The PDK used here is ASAP7 with modified .lib files: the timing, capacitance and power values were changed, while the .lef, .gds and wire RC files are unchanged. All results below are for the modified .lib, and differ from what the original PDK gives.

### src/rtl/cache_pkg.sv
// Shared definitions for the cache sequencing controller: widths, FSM
// encoding and address field helpers.
package cache_pkg;
  localparam int ADDR_W   = 32;
  localparam int OFFSET_W = 3;
  localparam int INDEX_W  = 2;
  localparam int TAG_W    = ADDR_W - INDEX_W - OFFSET_W;
  localparam int NUM_SETS = 1 << INDEX_W;
  localparam int LINE_W   = 64;

  typedef enum logic [2:0] {
    ST_IDLE   = 3'd0,
    ST_SEARCH = 3'd1,
    ST_EVAL   = 3'd2,
    ST_UPDATE = 3'd3,
    ST_RESP   = 3'd4
  } state_t;

  function automatic logic [INDEX_W-1:0] addr_index(input logic [ADDR_W-1:0] addr);
    return addr[OFFSET_W+INDEX_W-1:OFFSET_W];
  endfunction

  function automatic logic [TAG_W-1:0] addr_tag(input logic [ADDR_W-1:0] addr);
    return addr[ADDR_W-1:OFFSET_W+INDEX_W];
  endfunction

  // One-hot set select for a given index.
  function automatic logic [NUM_SETS-1:0] set_sel(input logic [INDEX_W-1:0] idx);
    logic [NUM_SETS-1:0] sel;
    sel      = '0;
    sel[idx] = 1'b1;
    return sel;
  endfunction
endpackage

### src/rtl/cache_ctrl_if.sv
// Request/response handshake plus the shared cache_set bus.
// Handshakes: a transfer happens on a rising edge where valid and ready are
// both 1; the source holds its payload and valid stable until that edge.
interface cache_ctrl_if;
  import cache_pkg::*;

  logic                       req_valid;
  logic                       req_ready;
  logic [ADDR_W-1:0]          req_addr;
  logic [LINE_W-1:0]          req_wdata;
  logic                       resp_valid;
  logic                       resp_ready;
  logic                       resp_hit;
  logic [LINE_W-1:0]          resp_data;
  logic                       set_state;
  logic [TAG_W-1:0]           set_tag;
  logic [LINE_W-1:0]          set_wdata;
  logic                       set_mem_write;
  logic [NUM_SETS-1:0]        set_enable;
  logic [NUM_SETS-1:0]        set_hit;
  logic [NUM_SETS*LINE_W-1:0] set_rdata;

  // Controller side.
  modport slave (
    input  req_valid, req_addr, req_wdata, resp_ready, set_hit, set_rdata,
    output req_ready, resp_valid, resp_hit, resp_data,
           set_state, set_tag, set_wdata, set_mem_write, set_enable
  );

  // Requester / set-array side.
  modport master (
    output req_valid, req_addr, req_wdata, resp_ready, set_hit, set_rdata,
    input  req_ready, resp_valid, resp_hit, resp_data,
           set_state, set_tag, set_wdata, set_mem_write, set_enable
  );
endinterface

### src/rtl/cache_stats.sv
// Saturating hit/miss/access counters with synchronous active-low clear.
module cache_stats #(
  parameter int CNT_W = 32
) (
  input  logic             clk,
  input  logic             rst_n,
  input  logic             inc_hit,
  input  logic             inc_miss,
  output logic [CNT_W-1:0] hit_count,
  output logic [CNT_W-1:0] miss_count,
  output logic [CNT_W-1:0] access_count
);
  localparam logic [CNT_W-1:0] CNT_MAX = '1;
  localparam logic [CNT_W-1:0] CNT_ONE = CNT_W'(1);

  // Each counter sticks at all-ones instead of wrapping.
  always_ff @(posedge clk) begin
    if (!rst_n) begin
      hit_count    <= '0;
      miss_count   <= '0;
      access_count <= '0;
    end else begin
      if (inc_hit && hit_count != CNT_MAX)
        hit_count <= hit_count + CNT_ONE;
      if (inc_miss && miss_count != CNT_MAX)
        miss_count <= miss_count + CNT_ONE;
      if ((inc_hit || inc_miss) && access_count != CNT_MAX)
        access_count <= access_count + CNT_ONE;
    end
  end
endmodule

### src/rtl/cache_ctrl.sv
// Sequencing controller: one reference at a time through search, evaluate,
// update and response phases of the addressed cache_set.
module cache_ctrl
  import cache_pkg::*;
#(
  parameter int CNT_W = 32
) (
  input  logic             clk,
  input  logic             rst_n,
  cache_ctrl_if.slave      bus,
  output logic [CNT_W-1:0] hit_count,
  output logic [CNT_W-1:0] miss_count,
  output logic [CNT_W-1:0] access_count,
  output state_t           fsm_state
);
  state_t              state;
  logic [INDEX_W-1:0]  idx;
  logic                hit_r;
  logic [LINE_W-1:0]   data_r;
  logic                sel_hit;
  logic [LINE_W-1:0]   sel_data;
  logic                inc_hit;
  logic                inc_miss;

  // Only the addressed set's hit flag and data matter.
  assign sel_hit   = bus.set_hit[idx];
  assign sel_data  = bus.set_rdata[int'(idx)*LINE_W +: LINE_W];
  assign inc_hit   = (state == ST_UPDATE) && hit_r;
  assign inc_miss  = (state == ST_UPDATE) && !hit_r;
  assign fsm_state = state;

  // FSM with registered bus and response outputs; each branch sets up the
  // outputs for the state being entered.
  always_ff @(posedge clk) begin
    if (!rst_n) begin
      state             <= ST_IDLE;
      idx               <= '0;
      hit_r             <= 1'b0;
      data_r            <= '0;
      bus.req_ready     <= 1'b0;
      bus.resp_valid    <= 1'b0;
      bus.resp_hit      <= 1'b0;
      bus.resp_data     <= '0;
      bus.set_state     <= 1'b0;
      bus.set_tag       <= '0;
      bus.set_wdata     <= '0;
      bus.set_mem_write <= 1'b0;
      bus.set_enable    <= '0;
    end else begin
      case (state)
        ST_IDLE: begin
          bus.req_ready <= 1'b1;
          if (bus.req_valid && bus.req_ready) begin
            idx            <= addr_index(bus.req_addr);
            bus.set_tag    <= addr_tag(bus.req_addr);
            bus.set_wdata  <= bus.req_wdata;
            bus.set_enable <= set_sel(addr_index(bus.req_addr));
            bus.set_state  <= 1'b0;
            bus.req_ready  <= 1'b0;
            state          <= ST_SEARCH;
          end
        end
        ST_SEARCH: begin
          state <= ST_EVAL;
        end
        ST_EVAL: begin
          hit_r             <= sel_hit;
          data_r            <= sel_data;
          // Update phase always runs so the set drops its hit flag; only a
          // miss selects the set and pushes the new line.
          bus.set_state     <= 1'b1;
          bus.set_enable    <= sel_hit ? '0 : set_sel(idx);
          bus.set_mem_write <= !sel_hit;
          state             <= ST_UPDATE;
        end
        ST_UPDATE: begin
          bus.set_state     <= 1'b0;
          bus.set_enable    <= '0;
          bus.set_mem_write <= 1'b0;
          bus.resp_valid    <= 1'b1;
          bus.resp_hit      <= hit_r;
          bus.resp_data     <= hit_r ? data_r : '0;
          state             <= ST_RESP;
        end
        ST_RESP: begin
          if (bus.resp_ready) begin
            bus.resp_valid <= 1'b0;
            bus.resp_hit   <= 1'b0;
            bus.resp_data  <= '0;
            bus.req_ready  <= 1'b1;
            state          <= ST_IDLE;
          end
        end
        default: begin
          state <= ST_IDLE;
        end
      endcase
    end
  end

  cache_stats #(.CNT_W(CNT_W)) u_stats (
    .clk          (clk),
    .rst_n        (rst_n),
    .inc_hit      (inc_hit),
    .inc_miss     (inc_miss),
    .hit_count    (hit_count),
    .miss_count   (miss_count),
    .access_count (access_count)
  );
endmodule

### src/flat_wrapper.sv
// flat-port wrapper written by rule: the top's interface ports become plain ports
module cache_ctrl_flat import cache_pkg::*;
#(
  parameter int CNT_W = 32
)
  (clk, rst_n, hit_count, miss_count, access_count, fsm_state, bus_req_valid, bus_req_addr, bus_req_wdata, bus_resp_ready, bus_set_hit, bus_set_rdata, bus_req_ready, bus_resp_valid, bus_resp_hit, bus_resp_data, bus_set_state, bus_set_tag, bus_set_wdata, bus_set_mem_write, bus_set_enable);
  cache_ctrl_if bus_i ();
  input  logic clk;
  input  logic rst_n;
  output logic [CNT_W-1:0] hit_count;
  output logic [CNT_W-1:0] miss_count;
  output logic [CNT_W-1:0] access_count;
  output state_t fsm_state;
  input wire logic [$bits(bus_i.req_valid)-1:0] bus_req_valid;
  input wire logic [$bits(bus_i.req_addr)-1:0] bus_req_addr;
  input wire logic [$bits(bus_i.req_wdata)-1:0] bus_req_wdata;
  input wire logic [$bits(bus_i.resp_ready)-1:0] bus_resp_ready;
  input wire logic [$bits(bus_i.set_hit)-1:0] bus_set_hit;
  input wire logic [$bits(bus_i.set_rdata)-1:0] bus_set_rdata;
  output wire logic [$bits(bus_i.req_ready)-1:0] bus_req_ready;
  output wire logic [$bits(bus_i.resp_valid)-1:0] bus_resp_valid;
  output wire logic [$bits(bus_i.resp_hit)-1:0] bus_resp_hit;
  output wire logic [$bits(bus_i.resp_data)-1:0] bus_resp_data;
  output wire logic [$bits(bus_i.set_state)-1:0] bus_set_state;
  output wire logic [$bits(bus_i.set_tag)-1:0] bus_set_tag;
  output wire logic [$bits(bus_i.set_wdata)-1:0] bus_set_wdata;
  output wire logic [$bits(bus_i.set_mem_write)-1:0] bus_set_mem_write;
  output wire logic [$bits(bus_i.set_enable)-1:0] bus_set_enable;
  assign bus_i.req_valid = bus_req_valid;
  assign bus_i.req_addr = bus_req_addr;
  assign bus_i.req_wdata = bus_req_wdata;
  assign bus_i.resp_ready = bus_resp_ready;
  assign bus_i.set_hit = bus_set_hit;
  assign bus_i.set_rdata = bus_set_rdata;
  assign bus_req_ready = bus_i.req_ready;
  assign bus_resp_valid = bus_i.resp_valid;
  assign bus_resp_hit = bus_i.resp_hit;
  assign bus_resp_data = bus_i.resp_data;
  assign bus_set_state = bus_i.set_state;
  assign bus_set_tag = bus_i.set_tag;
  assign bus_set_wdata = bus_i.set_wdata;
  assign bus_set_mem_write = bus_i.set_mem_write;
  assign bus_set_enable = bus_i.set_enable;
  cache_ctrl #(.CNT_W(CNT_W)) u_core (.clk(clk), .rst_n(rst_n), .bus(bus_i), .hit_count(hit_count), .miss_count(miss_count), .access_count(access_count), .fsm_state(fsm_state));
endmodule
### config.mk
export PLATFORM = asap7
export DESIGN_NAME = cache_ctrl_flat
export DESIGN_NICKNAME = d
export VERILOG_FILES = /design/src/rtl/cache_pkg.sv /design/src/rtl/cache_ctrl_if.sv /design/src/rtl/cache_stats.sv /design/src/rtl/cache_ctrl.sv /design/src/flat_wrapper.sv
export SDC_FILE = /design/constraint.sdc
export NUM_CORES = 1
export LEC_CHECK = 0
export BC_NLDM_LIB_FILES = /design/modified/asap7sc7p5t_AO_RVT_FF_nldm_211120.lib /design/modified/asap7sc7p5t_INVBUF_RVT_FF_nldm_220122.lib /design/modified/asap7sc7p5t_OA_RVT_FF_nldm_211120.lib /design/modified/asap7sc7p5t_SIMPLE_RVT_FF_nldm_211120.lib /design/modified/asap7sc7p5t_SEQ_RVT_FF_nldm_220123.lib
export CAP_MARGIN = 20
export CORE_ASPECT_RATIO = 1.75
export CORE_UTILIZATION = 40
export CORNER = BC
export DETAILED_ROUTE_END_ITERATION = 16
export DONT_BUFFER_PORTS = 1
export HOLD_SLACK_MARGIN = 5.0
export PLACE_DENSITY = 0.68
export SLEW_MARGIN = 5
export SYNTH_ARGS = -nofsm -noshare
export SYNTH_HDL_FRONTEND = slang
export SYNTH_SLANG_ARGS = --single-unit
### constraint.sdc
# times in ps, capacitances in fF
create_clock -name clk -period 244 [get_ports clk]
set_input_delay 61 -clock clk [delete_from_list [all_inputs] [get_ports clk]]
set_output_delay 61 -clock clk [all_outputs]
set_load 2 [all_outputs]
### asap7_excerpts/config.mk
# From asap7/config.mk (excerpt)
# The design's config.mk overrides what is set with ?=.
export DONT_USE_CELLS          = *x1p*_ASAP7* *xp*_ASAP7*
export DONT_USE_CELLS          += SDF* ICG*
export IO_PLACER_H             ?= M4
export IO_PLACER_V             ?= M5
export MIN_ROUTING_LAYER       ?= M2
export MIN_CLK_ROUTING_LAYER   ?= M4
export MAX_ROUTING_LAYER       ?= M7
### asap7_excerpts/tech.lef
# From asap7/lef/asap7_tech_1x_201209.lef (excerpt)
LAYER M1
  TYPE ROUTING ;
  DIRECTION VERTICAL ;
  PITCH 0.036 ;
  WIDTH 0.018 ;
END M1
LAYER M2
  TYPE ROUTING ;
  DIRECTION HORIZONTAL ;
  WIDTH 0.018 ;
  PITCH 0.045 0.036 ;
END M2
LAYER M3
  TYPE ROUTING ;
  DIRECTION VERTICAL ;
  PITCH 0.036 ;
  WIDTH 0.018 ;
END M3
LAYER M4
  TYPE ROUTING ;
  DIRECTION HORIZONTAL ;
  PITCH 0.048 ;
  WIDTH 0.024 ;
END M4
LAYER M5
  TYPE ROUTING ;
  DIRECTION VERTICAL ;
  PITCH 0.048 ;
  WIDTH 0.024 ;
END M5
LAYER M6
  TYPE ROUTING ;
  DIRECTION HORIZONTAL ;
  PITCH 0.064 ;
  WIDTH 0.032 ;
END M6
LAYER M7
  TYPE ROUTING ;
  DIRECTION VERTICAL ;
  PITCH 0.064 ;
  WIDTH 0.032 ;
  TYPE ROUTING ;
  DIRECTION VERTICAL ;
END M7
# From asap7/lef/asap7sc7p5t_28_R_1x_220121a.lef (excerpt)
SITE asap7sc7p5t
  CLASS CORE ;
  SIZE 0.054 BY 0.270 ;
END asap7sc7p5t
### asap7_excerpts/setRC.tcl
# From asap7/setRC.tcl (excerpt)
# kohm/um and fF/um, for estimates until the routed wires are extracted.
set_layer_rc -layer M2 -resistance 4.62311E-02 -capacitance 1.84542E-01
set_layer_rc -layer M3 -resistance 3.63251E-02 -capacitance 1.53955E-01
set_layer_rc -layer M4 -resistance 2.03083E-02 -capacitance 1.89434E-01
set_layer_rc -layer M5 -resistance 1.93005E-02 -capacitance 1.71593E-01
set_layer_rc -layer M6 -resistance 1.18619E-02 -capacitance 1.76146E-01
set_layer_rc -layer M7 -resistance 1.25311E-02 -capacitance 1.47030E-01
set_wire_rc -signal -resistance 3.23151E-02 -capacitance 1.73323E-01
set_wire_rc -clock -resistance 5.13971E-02 -capacitance 1.44549E-01
### asap7_excerpts/modified/cells.lib
/* Modified .lib (not the original ASAP7 values) */
/* An excerpt, not the whole library; the values are the modified ones that the flow read. It holds,
   for a selection of cell families, the type with the most total area after synthesis. Some cells
   of the worst setup path after synthesis are included. Some of that path's arcs have their delay
   table, with only the index points near the path's slews and loads. Of an arc's conditions, only
   those that set its delay on the path are kept. Further tables are examples, with their first few
   index points only. All files have the units and conditions of the first. Everything else is left
   out. */
/* /design/modified/asap7sc7p5t_AO_RVT_FF_nldm_211120.lib (modified) */
library (asap7sc7p5t_AO_RVT_FF_nldm_211120) {
  delay_model : table_lookup;
  capacitive_load_unit (1,ff);
  leakage_power_unit : "1pW";
  time_unit : "1ps";
  voltage_unit : "1V";
  input_threshold_pct_fall : 50;
  input_threshold_pct_rise : 50;
  nom_voltage : 0.77;
  output_threshold_pct_fall : 50;
  output_threshold_pct_rise : 50;
  slew_lower_threshold_pct_fall : 10;
  slew_lower_threshold_pct_rise : 10;
  slew_upper_threshold_pct_fall : 90;
  slew_upper_threshold_pct_rise : 90;
  lu_table_template (delay_template_7x7_x1) {
    variable_1 : input_net_transition;
    variable_2 : total_output_net_capacitance;
  }
  cell (AOI211x1_ASAP7_75t_R) {
    area : 0.17496;
    leakage_power () {
      value : 67.6881;
    }
    pin (Y) {
      direction : output;
      function : "(!A1 * !B * !C) + (!A2 * !B * !C)";
      timing () {
        related_pin : "A1";
        timing_sense : negative_unate;
        timing_type : combinational;
        cell_rise (delay_template_7x7_x1) {
          index_1 ("5, 10, 20");
          index_2 ("0.72, 1.44, 2.88");
          values ( \
            "8.76025, 11.2677, 16.2337", \
            "9.71643, 12.2354, 17.2094", \
            "11.1275, 13.8306, 18.8825" \
          );
        }
      }
    }
    pin (A1) {
      direction : input;
      capacitance : 0.668512;
      rise_capacitance : 0.662183;
      fall_capacitance : 0.668512;
    }
    pin (A2) {
      direction : input;
      capacitance : 0.72781;
      rise_capacitance : 0.716267;
      fall_capacitance : 0.72781;
    }
    pin (B) {
      direction : input;
      capacitance : 0.711803;
      rise_capacitance : 0.699896;
      fall_capacitance : 0.711803;
    }
    pin (C) {
      direction : input;
      capacitance : 0.773566;
      rise_capacitance : 0.773566;
      fall_capacitance : 0.772362;
    }
  }
}
/* /design/modified/asap7sc7p5t_INVBUF_RVT_FF_nldm_220122.lib (modified) */
library (asap7sc7p5t_INVBUF_RVT_FF_nldm_211120) {
  lu_table_template (delay_template_7x7_x1) {
    variable_1 : input_net_transition;
    variable_2 : total_output_net_capacitance;
  }
  power_lut_template (power_template_7x7_x1) {
    variable_1 : input_transition_time;
    variable_2 : total_output_net_capacitance;
  }
  cell (BUFx2_ASAP7_75t_R) {
    area : 0.0729;
    leakage_power () {
      value : 181.785;
    }
    pin (Y) {
      direction : output;
      function : "A";
    }
    pin (A) {
      direction : input;
      capacitance : 0.634746;
      rise_capacitance : 0.634746;
      fall_capacitance : 0.634377;
    }
  }
  cell (BUFx3_ASAP7_75t_R) {
    area : 0.08748;
    pin (Y) {
      direction : output;
      function : "A";
      timing () {
        related_pin : "A";
        timing_sense : positive_unate;
        timing_type : combinational;
        cell_fall (delay_template_7x7_x1) {
          index_1 ("5, 10");
          index_2 ("2.88, 5.76");
          values ( \
            "11.9936, 14.3568", \
            "13.3987, 15.756" \
          );
        }
      }
    }
    pin (A) {
      direction : input;
      capacitance : 0.762864;
      rise_capacitance : 0.762703;
      fall_capacitance : 0.762864;
    }
  }
  cell (BUFx4f_ASAP7_75t_R) {
    area : 0.11664;
    pin (Y) {
      direction : output;
      function : "A";
      timing () {
        related_pin : "A";
        timing_sense : positive_unate;
        timing_type : combinational;
        cell_rise (delay_template_7x7_x1) {
          index_1 ("10, 20");
          index_2 ("2.88, 5.76, 11.52");
          values ( \
            "12.0719, 14.0688, 17.6484", \
            "14.3667, 16.3691, 19.9329" \
          );
        }
      }
    }
    pin (A) {
      direction : input;
      capacitance : 1.19895;
      rise_capacitance : 1.19895;
      fall_capacitance : 1.19833;
    }
  }
  cell (INVx1_ASAP7_75t_R) {
    area : 0.04374;
    leakage_power () {
      value : 60.9923;
    }
    pin (Y) {
      direction : output;
      function : "!A";
      timing () {
        related_pin : "A";
        timing_sense : negative_unate;
        timing_type : combinational;
        cell_rise (delay_template_7x7_x1) {
          index_1 ("5, 10");
          index_2 ("0.72, 1.44, 2.88");
          values ( \
            "4.01549, 5.54232, 8.53211", \
            "5.15819, 6.84248, 9.8188" \
          );
        }
      }
      internal_power () {
        related_pin : "A";
        rise_power (power_template_7x7_x1) {
          index_1 ("5, 10, 20");
          index_2 ("0.72, 1.44, 2.88");
          values ( \
            "0.110841, 0.114156, 0.116876", \
            "0.106721, 0.108716, 0.110735", \
            "0.10816, 0.10894, 0.10959" \
          );
        }
      }
    }
    pin (A) {
      direction : input;
      capacitance : 0.670042;
      rise_capacitance : 0.670004;
      fall_capacitance : 0.670042;
    }
  }
}
/* /design/modified/asap7sc7p5t_OA_RVT_FF_nldm_211120.lib (modified) */
library (asap7sc7p5t_OA_RVT_FF_nldm_211120) {
  lu_table_template (delay_template_7x7_x1) {
    variable_1 : input_net_transition;
    variable_2 : total_output_net_capacitance;
  }
  power_lut_template (power_template_7x7_x1) {
    variable_1 : input_transition_time;
    variable_2 : total_output_net_capacitance;
  }
  cell (OA211x2_ASAP7_75t_R) {
    area : 0.11664;
    leakage_power () {
      value : 224.135;
    }
    pin (Y) {
      direction : output;
      function : "(A1 * B * C) + (A2 * B * C)";
      timing () {
        related_pin : "A1";
        timing_sense : positive_unate;
        timing_type : combinational;
        cell_rise (delay_template_7x7_x1) {
          index_1 ("5, 10");
          index_2 ("1.44, 2.88");
          values ( \
            "16.068, 18.4621", \
            "17.2463, 19.561" \
          );
        }
      }
      internal_power () {
        related_pin : "C";
        when : "(!A1 * A2 * B)";
        rise_power (power_template_7x7_x1) {
          index_1 ("5, 10, 20");
          index_2 ("1.44, 2.88, 5.76");
          values ( \
            "0.191078, 0.196073, 0.203762", \
            "0.189306, 0.194132, 0.201887", \
            "0.187107, 0.191184, 0.193562" \
          );
        }
      }
    }
    pin (A1) {
      direction : input;
      capacitance : 0.481638;
      rise_capacitance : 0.477609;
      fall_capacitance : 0.481638;
    }
    pin (A2) {
      direction : input;
      capacitance : 0.507673;
      rise_capacitance : 0.50736;
      fall_capacitance : 0.507673;
    }
    pin (B) {
      direction : input;
      capacitance : 0.388945;
      rise_capacitance : 0.388945;
      fall_capacitance : 0.382959;
    }
    pin (C) {
      direction : input;
      capacitance : 0.398062;
      rise_capacitance : 0.398062;
      fall_capacitance : 0.390836;
    }
  }
}
/* /design/modified/asap7sc7p5t_SIMPLE_RVT_FF_nldm_211120.lib (modified) */
library (asap7sc7p5t_SIMPLE_RVT_FF_nldm_250407) {
  lu_table_template (delay_template_7x7) {
    variable_1 : input_net_transition;
    variable_2 : total_output_net_capacitance;
  }
  cell (AND2x2_ASAP7_75t_R) {
    area : 0.08748;
    cell_leakage_power : 120.634;
    leakage_power () {
      value : 120.634;
    }
    pin (Y) {
      direction : output;
      function : "(A * B)";
      timing () {
        related_pin : "B";
        timing_sense : positive_unate;
        timing_type : combinational;
        cell_rise (delay_template_7x7) {
          index_1 ("10, 20");
          index_2 ("1.44, 2.88");
          values ( \
            "15.6873, 18.1377", \
            "18.3005, 20.7497" \
          );
        }
      }
    }
    pin (A) {
      direction : input;
      capacitance : 0.559872;
      rise_capacitance : 0.559872;
      fall_capacitance : 0.548694;
    }
    pin (B) {
      direction : input;
      capacitance : 0.571241;
      rise_capacitance : 0.570378;
      fall_capacitance : 0.571241;
    }
  }
  cell (NAND2x1_ASAP7_75t_R) {
    area : 0.08748;
    cell_leakage_power : 120.488;
    leakage_power () {
      value : 120.488;
    }
    pin (Y) {
      direction : output;
      function : "(!A) + (!B)";
      timing () {
        related_pin : "A";
        timing_sense : negative_unate;
        timing_type : combinational;
        cell_rise (delay_template_7x7) {
          index_1 ("5, 10, 20");
          index_2 ("0.72, 1.44, 2.88");
          values ( \
            "9.46103, 11.9038, 16.6521", \
            "11.4607, 13.918, 18.6987", \
            "14.999, 17.9229, 22.8921" \
          );
        }
      }
    }
    pin (A) {
      direction : input;
      capacitance : 1.02503;
      rise_capacitance : 1.02503;
      fall_capacitance : 0.993044;
    }
    pin (B) {
      direction : input;
      capacitance : 1.02652;
      rise_capacitance : 1.02499;
      fall_capacitance : 1.02652;
    }
  }
  cell (NOR3x1_ASAP7_75t_R) {
    area : 0.16038;
    cell_leakage_power : 87.7609;
    leakage_power () {
      value : 87.7609;
    }
    pin (Y) {
      direction : output;
      function : "(!A * !B * !C)";
      timing () {
        related_pin : "B";
        timing_sense : negative_unate;
        timing_type : combinational;
        cell_rise (delay_template_7x7) {
          index_1 ("10, 20");
          index_2 ("0.72, 1.44");
          values ( \
            "10.1013, 12.2072", \
            "11.8017, 14.3146" \
          );
        }
      }
    }
    pin (A) {
      direction : input;
      capacitance : 1.33476;
      rise_capacitance : 1.33476;
      fall_capacitance : 1.33038;
    }
    pin (B) {
      direction : input;
      capacitance : 1.29874;
      rise_capacitance : 1.25291;
      fall_capacitance : 1.29874;
    }
    pin (C) {
      direction : input;
      capacitance : 1.2622;
      rise_capacitance : 1.21139;
      fall_capacitance : 1.2622;
    }
  }
  cell (OR2x2_ASAP7_75t_R) {
    area : 0.08748;
    cell_leakage_power : 241.366;
    leakage_power () {
      value : 241.366;
    }
    pin (Y) {
      direction : output;
      function : "(A) + (B)";
    }
    pin (A) {
      direction : input;
      capacitance : 0.488001;
      rise_capacitance : 0.477284;
      fall_capacitance : 0.488001;
    }
    pin (B) {
      direction : input;
      capacitance : 0.486236;
      rise_capacitance : 0.486236;
      fall_capacitance : 0.48575;
    }
  }
  cell (OR4x1_ASAP7_75t_R) {
    area : 0.10206;
    pin (Y) {
      direction : output;
      function : "(A) + (B) + (C) + (D)";
      timing () {
        related_pin : "A";
        timing_sense : positive_unate;
        timing_type : combinational;
        cell_fall (delay_template_7x7) {
          index_1 ("10, 20, 40, 80");
          index_2 ("0.72, 1.44, 2.88");
          values ( \
            "17.0618, 19.2209, 22.7449", \
            "19.0904, 21.2389, 24.7594", \
            "22.7484, 24.9727, 28.5565", \
            "28.2417, 30.4483, 34.021" \
          );
        }
      }
    }
    pin (A) {
      direction : input;
      capacitance : 0.558391;
      rise_capacitance : 0.558391;
      fall_capacitance : 0.557073;
    }
    pin (B) {
      direction : input;
      capacitance : 0.521598;
      rise_capacitance : 0.511822;
      fall_capacitance : 0.521598;
    }
    pin (C) {
      direction : input;
      capacitance : 0.520484;
      rise_capacitance : 0.509716;
      fall_capacitance : 0.520484;
    }
    pin (D) {
      direction : input;
      capacitance : 0.535877;
      rise_capacitance : 0.52417;
      fall_capacitance : 0.535877;
    }
  }
  cell (XNOR2x1_ASAP7_75t_R) {
    area : 0.17496;
    cell_leakage_power : 191.706;
    leakage_power () {
      value : 191.706;
    }
    pin (Y) {
      direction : output;
      function : "(A * B) + (!A * !B)";
      timing () {
        related_pin : "B";
        timing_sense : positive_unate;
        timing_type : combinational;
        when : "A";
        cell_rise (delay_template_7x7) {
          index_1 ("10, 20");
          index_2 ("0.72, 1.44");
          values ( \
            "18.7544, 20.5276", \
            "20.8725, 22.6645" \
          );
        }
      }
    }
    pin (A) {
      direction : input;
      capacitance : 1.66441;
      rise_capacitance : 1.62021;
      fall_capacitance : 1.66441;
    }
    pin (B) {
      direction : input;
      capacitance : 1.68225;
      rise_capacitance : 1.6681;
      fall_capacitance : 1.68225;
    }
  }
}
/* /design/modified/asap7sc7p5t_SEQ_RVT_FF_nldm_220123.lib (modified) */
library (asap7sc7p5t_SEQ_RVT_FF_nldm_220123) {
  lu_table_template (delay_template_7x7) {
    variable_1 : input_net_transition;
    variable_2 : total_output_net_capacitance;
  }
  power_lut_template (passive_power_template_7x1) {
    variable_1 : input_transition_time;
  }
  cell (DFFHQNx1_ASAP7_75t_R) {
    area : 0.2916;
    leakage_power () {
      value : 293.861;
    }
    pin (QN) {
      direction : output;
      function : "IQN";
      timing () {
        related_pin : "CLK";
        timing_sense : non_unate;
        timing_type : rising_edge;
        cell_fall (delay_template_7x7) {
          index_1 ("5, 10, 20");
          index_2 ("1.44, 2.88, 5.76");
          values ( \
            "31.4943, 36.5776, 44.3744", \
            "32.839, 37.9236, 45.7195", \
            "35.2291, 40.3083, 48.1068" \
          );
        }
      }
    }
    pin (CLK) {
      direction : input;
      capacitance : 0.443708;
      rise_capacitance : 0.439832;
      fall_capacitance : 0.443708;
      internal_power () {
        when : "(!D * !QN)";
        fall_power (passive_power_template_7x1) {
          index_1 ("5, 10, 20");
          values ( \
            "0.627747, 0.62268, 0.61817" \
          );
        }
      }
    }
    pin (D) {
      direction : input;
      capacitance : 0.528147;
      rise_capacitance : 0.528147;
      fall_capacitance : 0.526368;
    }
    ff (IQN,IQNN) {
      clocked_on : "CLK";
      next_state : "!D";
    }
  }
}
The following results are with the modified .lib, not the original.
# ---- Cells and area after synthesis, for the excerpt's cell types
# cell_type n area_um2
set synth_cells_by_type {}
lappend synth_cells_by_type {DFFHQNx1 330 96.228}
lappend synth_cells_by_type {OA211x2 251 29.277}
lappend synth_cells_by_type {INVx1 402 17.583}
lappend synth_cells_by_type {NAND2x1 149 13.035}
lappend synth_cells_by_type {AOI211x1 65 11.372}
lappend synth_cells_by_type {OR2x2 109 9.535}
lappend synth_cells_by_type {BUFx2 130 9.477}
lappend synth_cells_by_type {AND2x2 94 8.223}
lappend synth_cells_by_type {OR4x1 39 3.980}
lappend synth_cells_by_type {XNOR2x1 14 2.449}
lappend synth_cells_by_type {NOR3x1 10 1.604}
lappend synth_cells_by_type {BUFx3 7 0.612}
lappend synth_cells_by_type {BUFx4f 1 0.117}
lappend synth_cells_by_type {{other types (26)} 363 40.780}
lappend synth_cells_by_type {total 1964 244.273}

# ---- Worst setup path after synthesis, arc by arc
# Ideal clock, no wire load.
dict set report synth_path_start {
  path_type {reg2reg}
  launch_clk_at_ps 0.0
}
# cell_type arc edge_in_out in_slew_ps fanout load_cap_fF arc_delay_ps
set synth_arcs {}
lappend synth_arcs {DFFHQNx1 CLK->QN rise->fall 0.0 7 5.07 41.2}
lappend synth_arcs {OR4x1 A->Y fall->fall 30.8 1 0.76 21.2}
lappend synth_arcs {BUFx3 A->Y fall->fall 7.8 7 5.54 15.0}
lappend synth_arcs {NOR3x1 B->Y fall->rise 10.8 1 0.62 9.9}
lappend synth_arcs {AND4x2 D->Y rise->rise 11.2 6 3.69 31.2}
lappend synth_arcs {BUFx4f A->Y rise->rise 18.6 10 6.45 16.5}
lappend synth_arcs {OR4x1 D->Y rise->rise 11.3 2 2.27 13.2}
lappend synth_arcs {XNOR2x1 B->Y rise->rise 12.1 1 0.57 18.8}
lappend synth_arcs {AND2x2 B->Y rise->rise 16.2 1 0.53 15.8}
dict set report synth_path_end {
  arrival_ps 182.7
  required_ps 230.8
  path_slack_ps 48.1
}

The following results are with the modified .lib, not the original.
==> impl_results.md <==
* Design area at 251.1 um2
* Fin. max-slew vios at 0
* Count of unique library cells instantiated by Yosys at 39
* Clock Path Buffers at 3
* XOR/XNOR Fraction of Synth Area at 0.01397
* CP endpoint kind: register
* Pin count of the biggest net entering global routing at 264
* CP max FO at 65
* CTS Hold Buffers Added at 0
* Cell area after synthesis at 244.3 um2
* Io pins at 623
* Pre-CTS setup slack at 28.95 ps
* Initial Util at 0.4047
* Crit path DAT at 270 ps
* Synth top area share at 0.3939
* Main synth FF type: DFFHQNx1
* Diodes inserted at 0
* WL M4 at 860 um
* CTS tree: built
* Pwr dens at 15620 mW/mm2
* Setup ws final at 14.76 ps
* Adder-cell area share of the yosys netlist at 0
* Detailed-route via count at 16496
* GRT Residual Overflow at 0
* Max-cap violations at 0
* Cell taking the most area after synthesis: DFFHQNx1
* Die Y-Extent at 34.69 um
* WL M2 at 2.060 mm
* Post-layout nets at 2243
* YS warnings at 1
* Leak at 296.9 nW
* Final core utilization at 0.4160
* Period utilisation layout at 0.9395
* Area Growth Syn to Fin at 2.787%
* Crit-path max cell delay at 56 ps
* Wirelength per Cell at 2.803 um
* Antenna-violating nets left at 0
* Simple-gate share of the synthesized area at 0.2031
* CP Cell Sequence: INVx2, AND3x1, BUFx6f, OA21x2, AOI211x1
* First-pass GRT wire length at 8.826 mm
* Rows at 120
* Slowest CP cell: DFFHQNx1
* Clock Skews at 8.246 ps
* Outcome: complete, no violations
* IO buf count at 0
* Core ar. at 603.6 um2
* Worst path bufs/invs at 2
* Largest family of logic cells by synthesized area: compound AO/OA/AOI/OAI gates
* Via density at 7.741
* Post-synthesis compound-gate area fraction at 0.2732
* Placed cell area at 245.1 um2
* Yosys reg bits at 330
* Drt first pass iters at 4
* Worst min-delay path category: primary input to register
* Setup TNS Final at 0 ps
* F_max at 4362 MHz
* Final setup viols at 0
* Later-pin clock latency in the skew report at 59 ps
* Power Total at 0.003921 W
* Relative slew margins at 0.1461
* Sequential area share after synthesis at 0.3939
* Setup crit start kind: register
* Detailed Place HPWL at 4.633 mm
* Slew @ Worst Pin at 273.2 ps
* Clk slew on worst S/H paths at 14 ps
* Sink Count at 330
* Count leader, synth: INVx1
* Share of layout cells above drive strength 1 at 0.3310
* Syn nets at 2324
* Final WL at 5.974 mm
* RSZ-0062 raised after global routing: false
* Synth async-reset ratio at 0
* Vias in the first global route at 15348
* GPL Wtd Cong at 0.6144
* Fin. Hold Viols at 0
* Top cell types by occurrence after synthesis: 402 x INVx1, 330 x DFFHQNx1, 251 x OA211x2
* VDD IR max at 6.649 mV
* Post-CTS setup buffers at 0
* H-tree Lvls at 1
* Synth Instances at 1964
* Full die area at 717.4 um2
* Number of DRC markers in iteration 0 at 316
* Min Tclk post-route at 229.2 ps
* M3 WL at 2.756 mm
* Setup CP Type: register to register
* CTS root buffer: BUFx8
* Post-cts resize count at 0
* Worst EP required at 285 ps
* Post-route DRC at 0
* Area contributors post-synth: DFFHQNx1 39%, OA211x2 12%, INVx1 7.2%
* Die width at 20.68 um
* Crit-path leading delay family: flip-flops
* TritonCTS Buffers at 15
* Post-synthesis average cell area at 0.1244 um2
* GRT Overall Usage at 0.09506
## registers in the layout (all words and copies together) (netlist names), 2 cells and up
register and flops:
u_core.bus.set_tag 27, u_core.bus.set_wdata 64, u_core.u_stats.hit_count 32, u_core.fsm_state 3
u_core.u_stats.access_count 32, u_core.idx 2, u_core.bus.resp_data 64, u_core.data_r 64
u_core.u_stats.miss_count 32, u_core.bus.set_enable 4
## path summary, 6_finish.rpt
check                                                             startpoint                                      endpoint  slack, ps  depth (start not counted)
worst min register to register  u_core.u_stats.access_count[31]$_SDFFE_PN0P_  u_core.u_stats.access_count[31]$_SDFFE_PN0P_         33                          1
worst max register to register              u_core.fsm_state[1]$_SDFFE_PN0P_                 u_core.data_r[7]$_SDFFE_PN0P_         15                          5
worst min-delay path                                           bus_req_valid              u_core.fsm_state[0]$_SDFFE_PN0P_         18                          2
worst max-delay path                        u_core.fsm_state[1]$_SDFFE_PN0P_                 u_core.data_r[7]$_SDFFE_PN0P_         15                          5
## cells by family after synthesis
family | Yosys count
buf+inv | 544
flops | 330
compound gates | 535
simple gates | 535
xor+xnor | 20
## power breakdown
group / internal, W / leakage, nW / total, W / switching (W)
combinational: 0.000315 / 180 / 0.000734 / 0.000418
clock: 0.000540 / 10.6 / 0.00116 / 0.000615
sequential: 0.00196 / 106 / 0.00203 / 0.0000760
total: 0.00281 / 297 / 0.00392 / 0.00111
## final cells by class
type	count	area (um2)
well taps	240	6.998
multi-input cells	1090	120.0
repair buffers	43	4.870
clock inverters	3	0.2187
inverters	403	17.66
flip-flops and latches	330	96.27
fillers	2814	352.5
clock buffers	22	5.103
## through the flow
stage | instances | hold WS [ps]
2_1_floorplan | 1964 | 31.04
3_3_place_gp | 2104 | 32.79
3_5_place_dp | 2104 | 33.17
4_1_cts | 2129 | 14.21
5_1_grt | 2131 | 12.95
6_report | 2131 | 17.72
## layout by cell type (no fill, tap or decap), drive strengths merged, types with 2 or more instances in the layout
master,count
AND2,94
AND3,39
AND4,6
AND5,3
AO21,15
AO32,2
AOI21,13
AOI211,65
BUF,65
DFFHQN,330
INV,406
NAND2,149
NOR2,11
NOR3,13
OA21,75
OA211,251
OAI21,46
OAI22,65
OR2,109
OR3,55
OR4,42
OR5,13
XNOR2,19
## metal layers
metal | global-route usage | share of wire | up-vias
M1 | - | - | 6344
M7 | 0 | 0 | -
M6 | 0 | 0 | 2
M5 | 0.02656 | 0.050 | 4
M4 | 0.05276 | 0.14 | 252
M3 | 0.1902 | 0.46 | 1224
M2 | 0.1965 | 0.34 | 8670
Note: power is estimated with default switching activity, not from simulation.
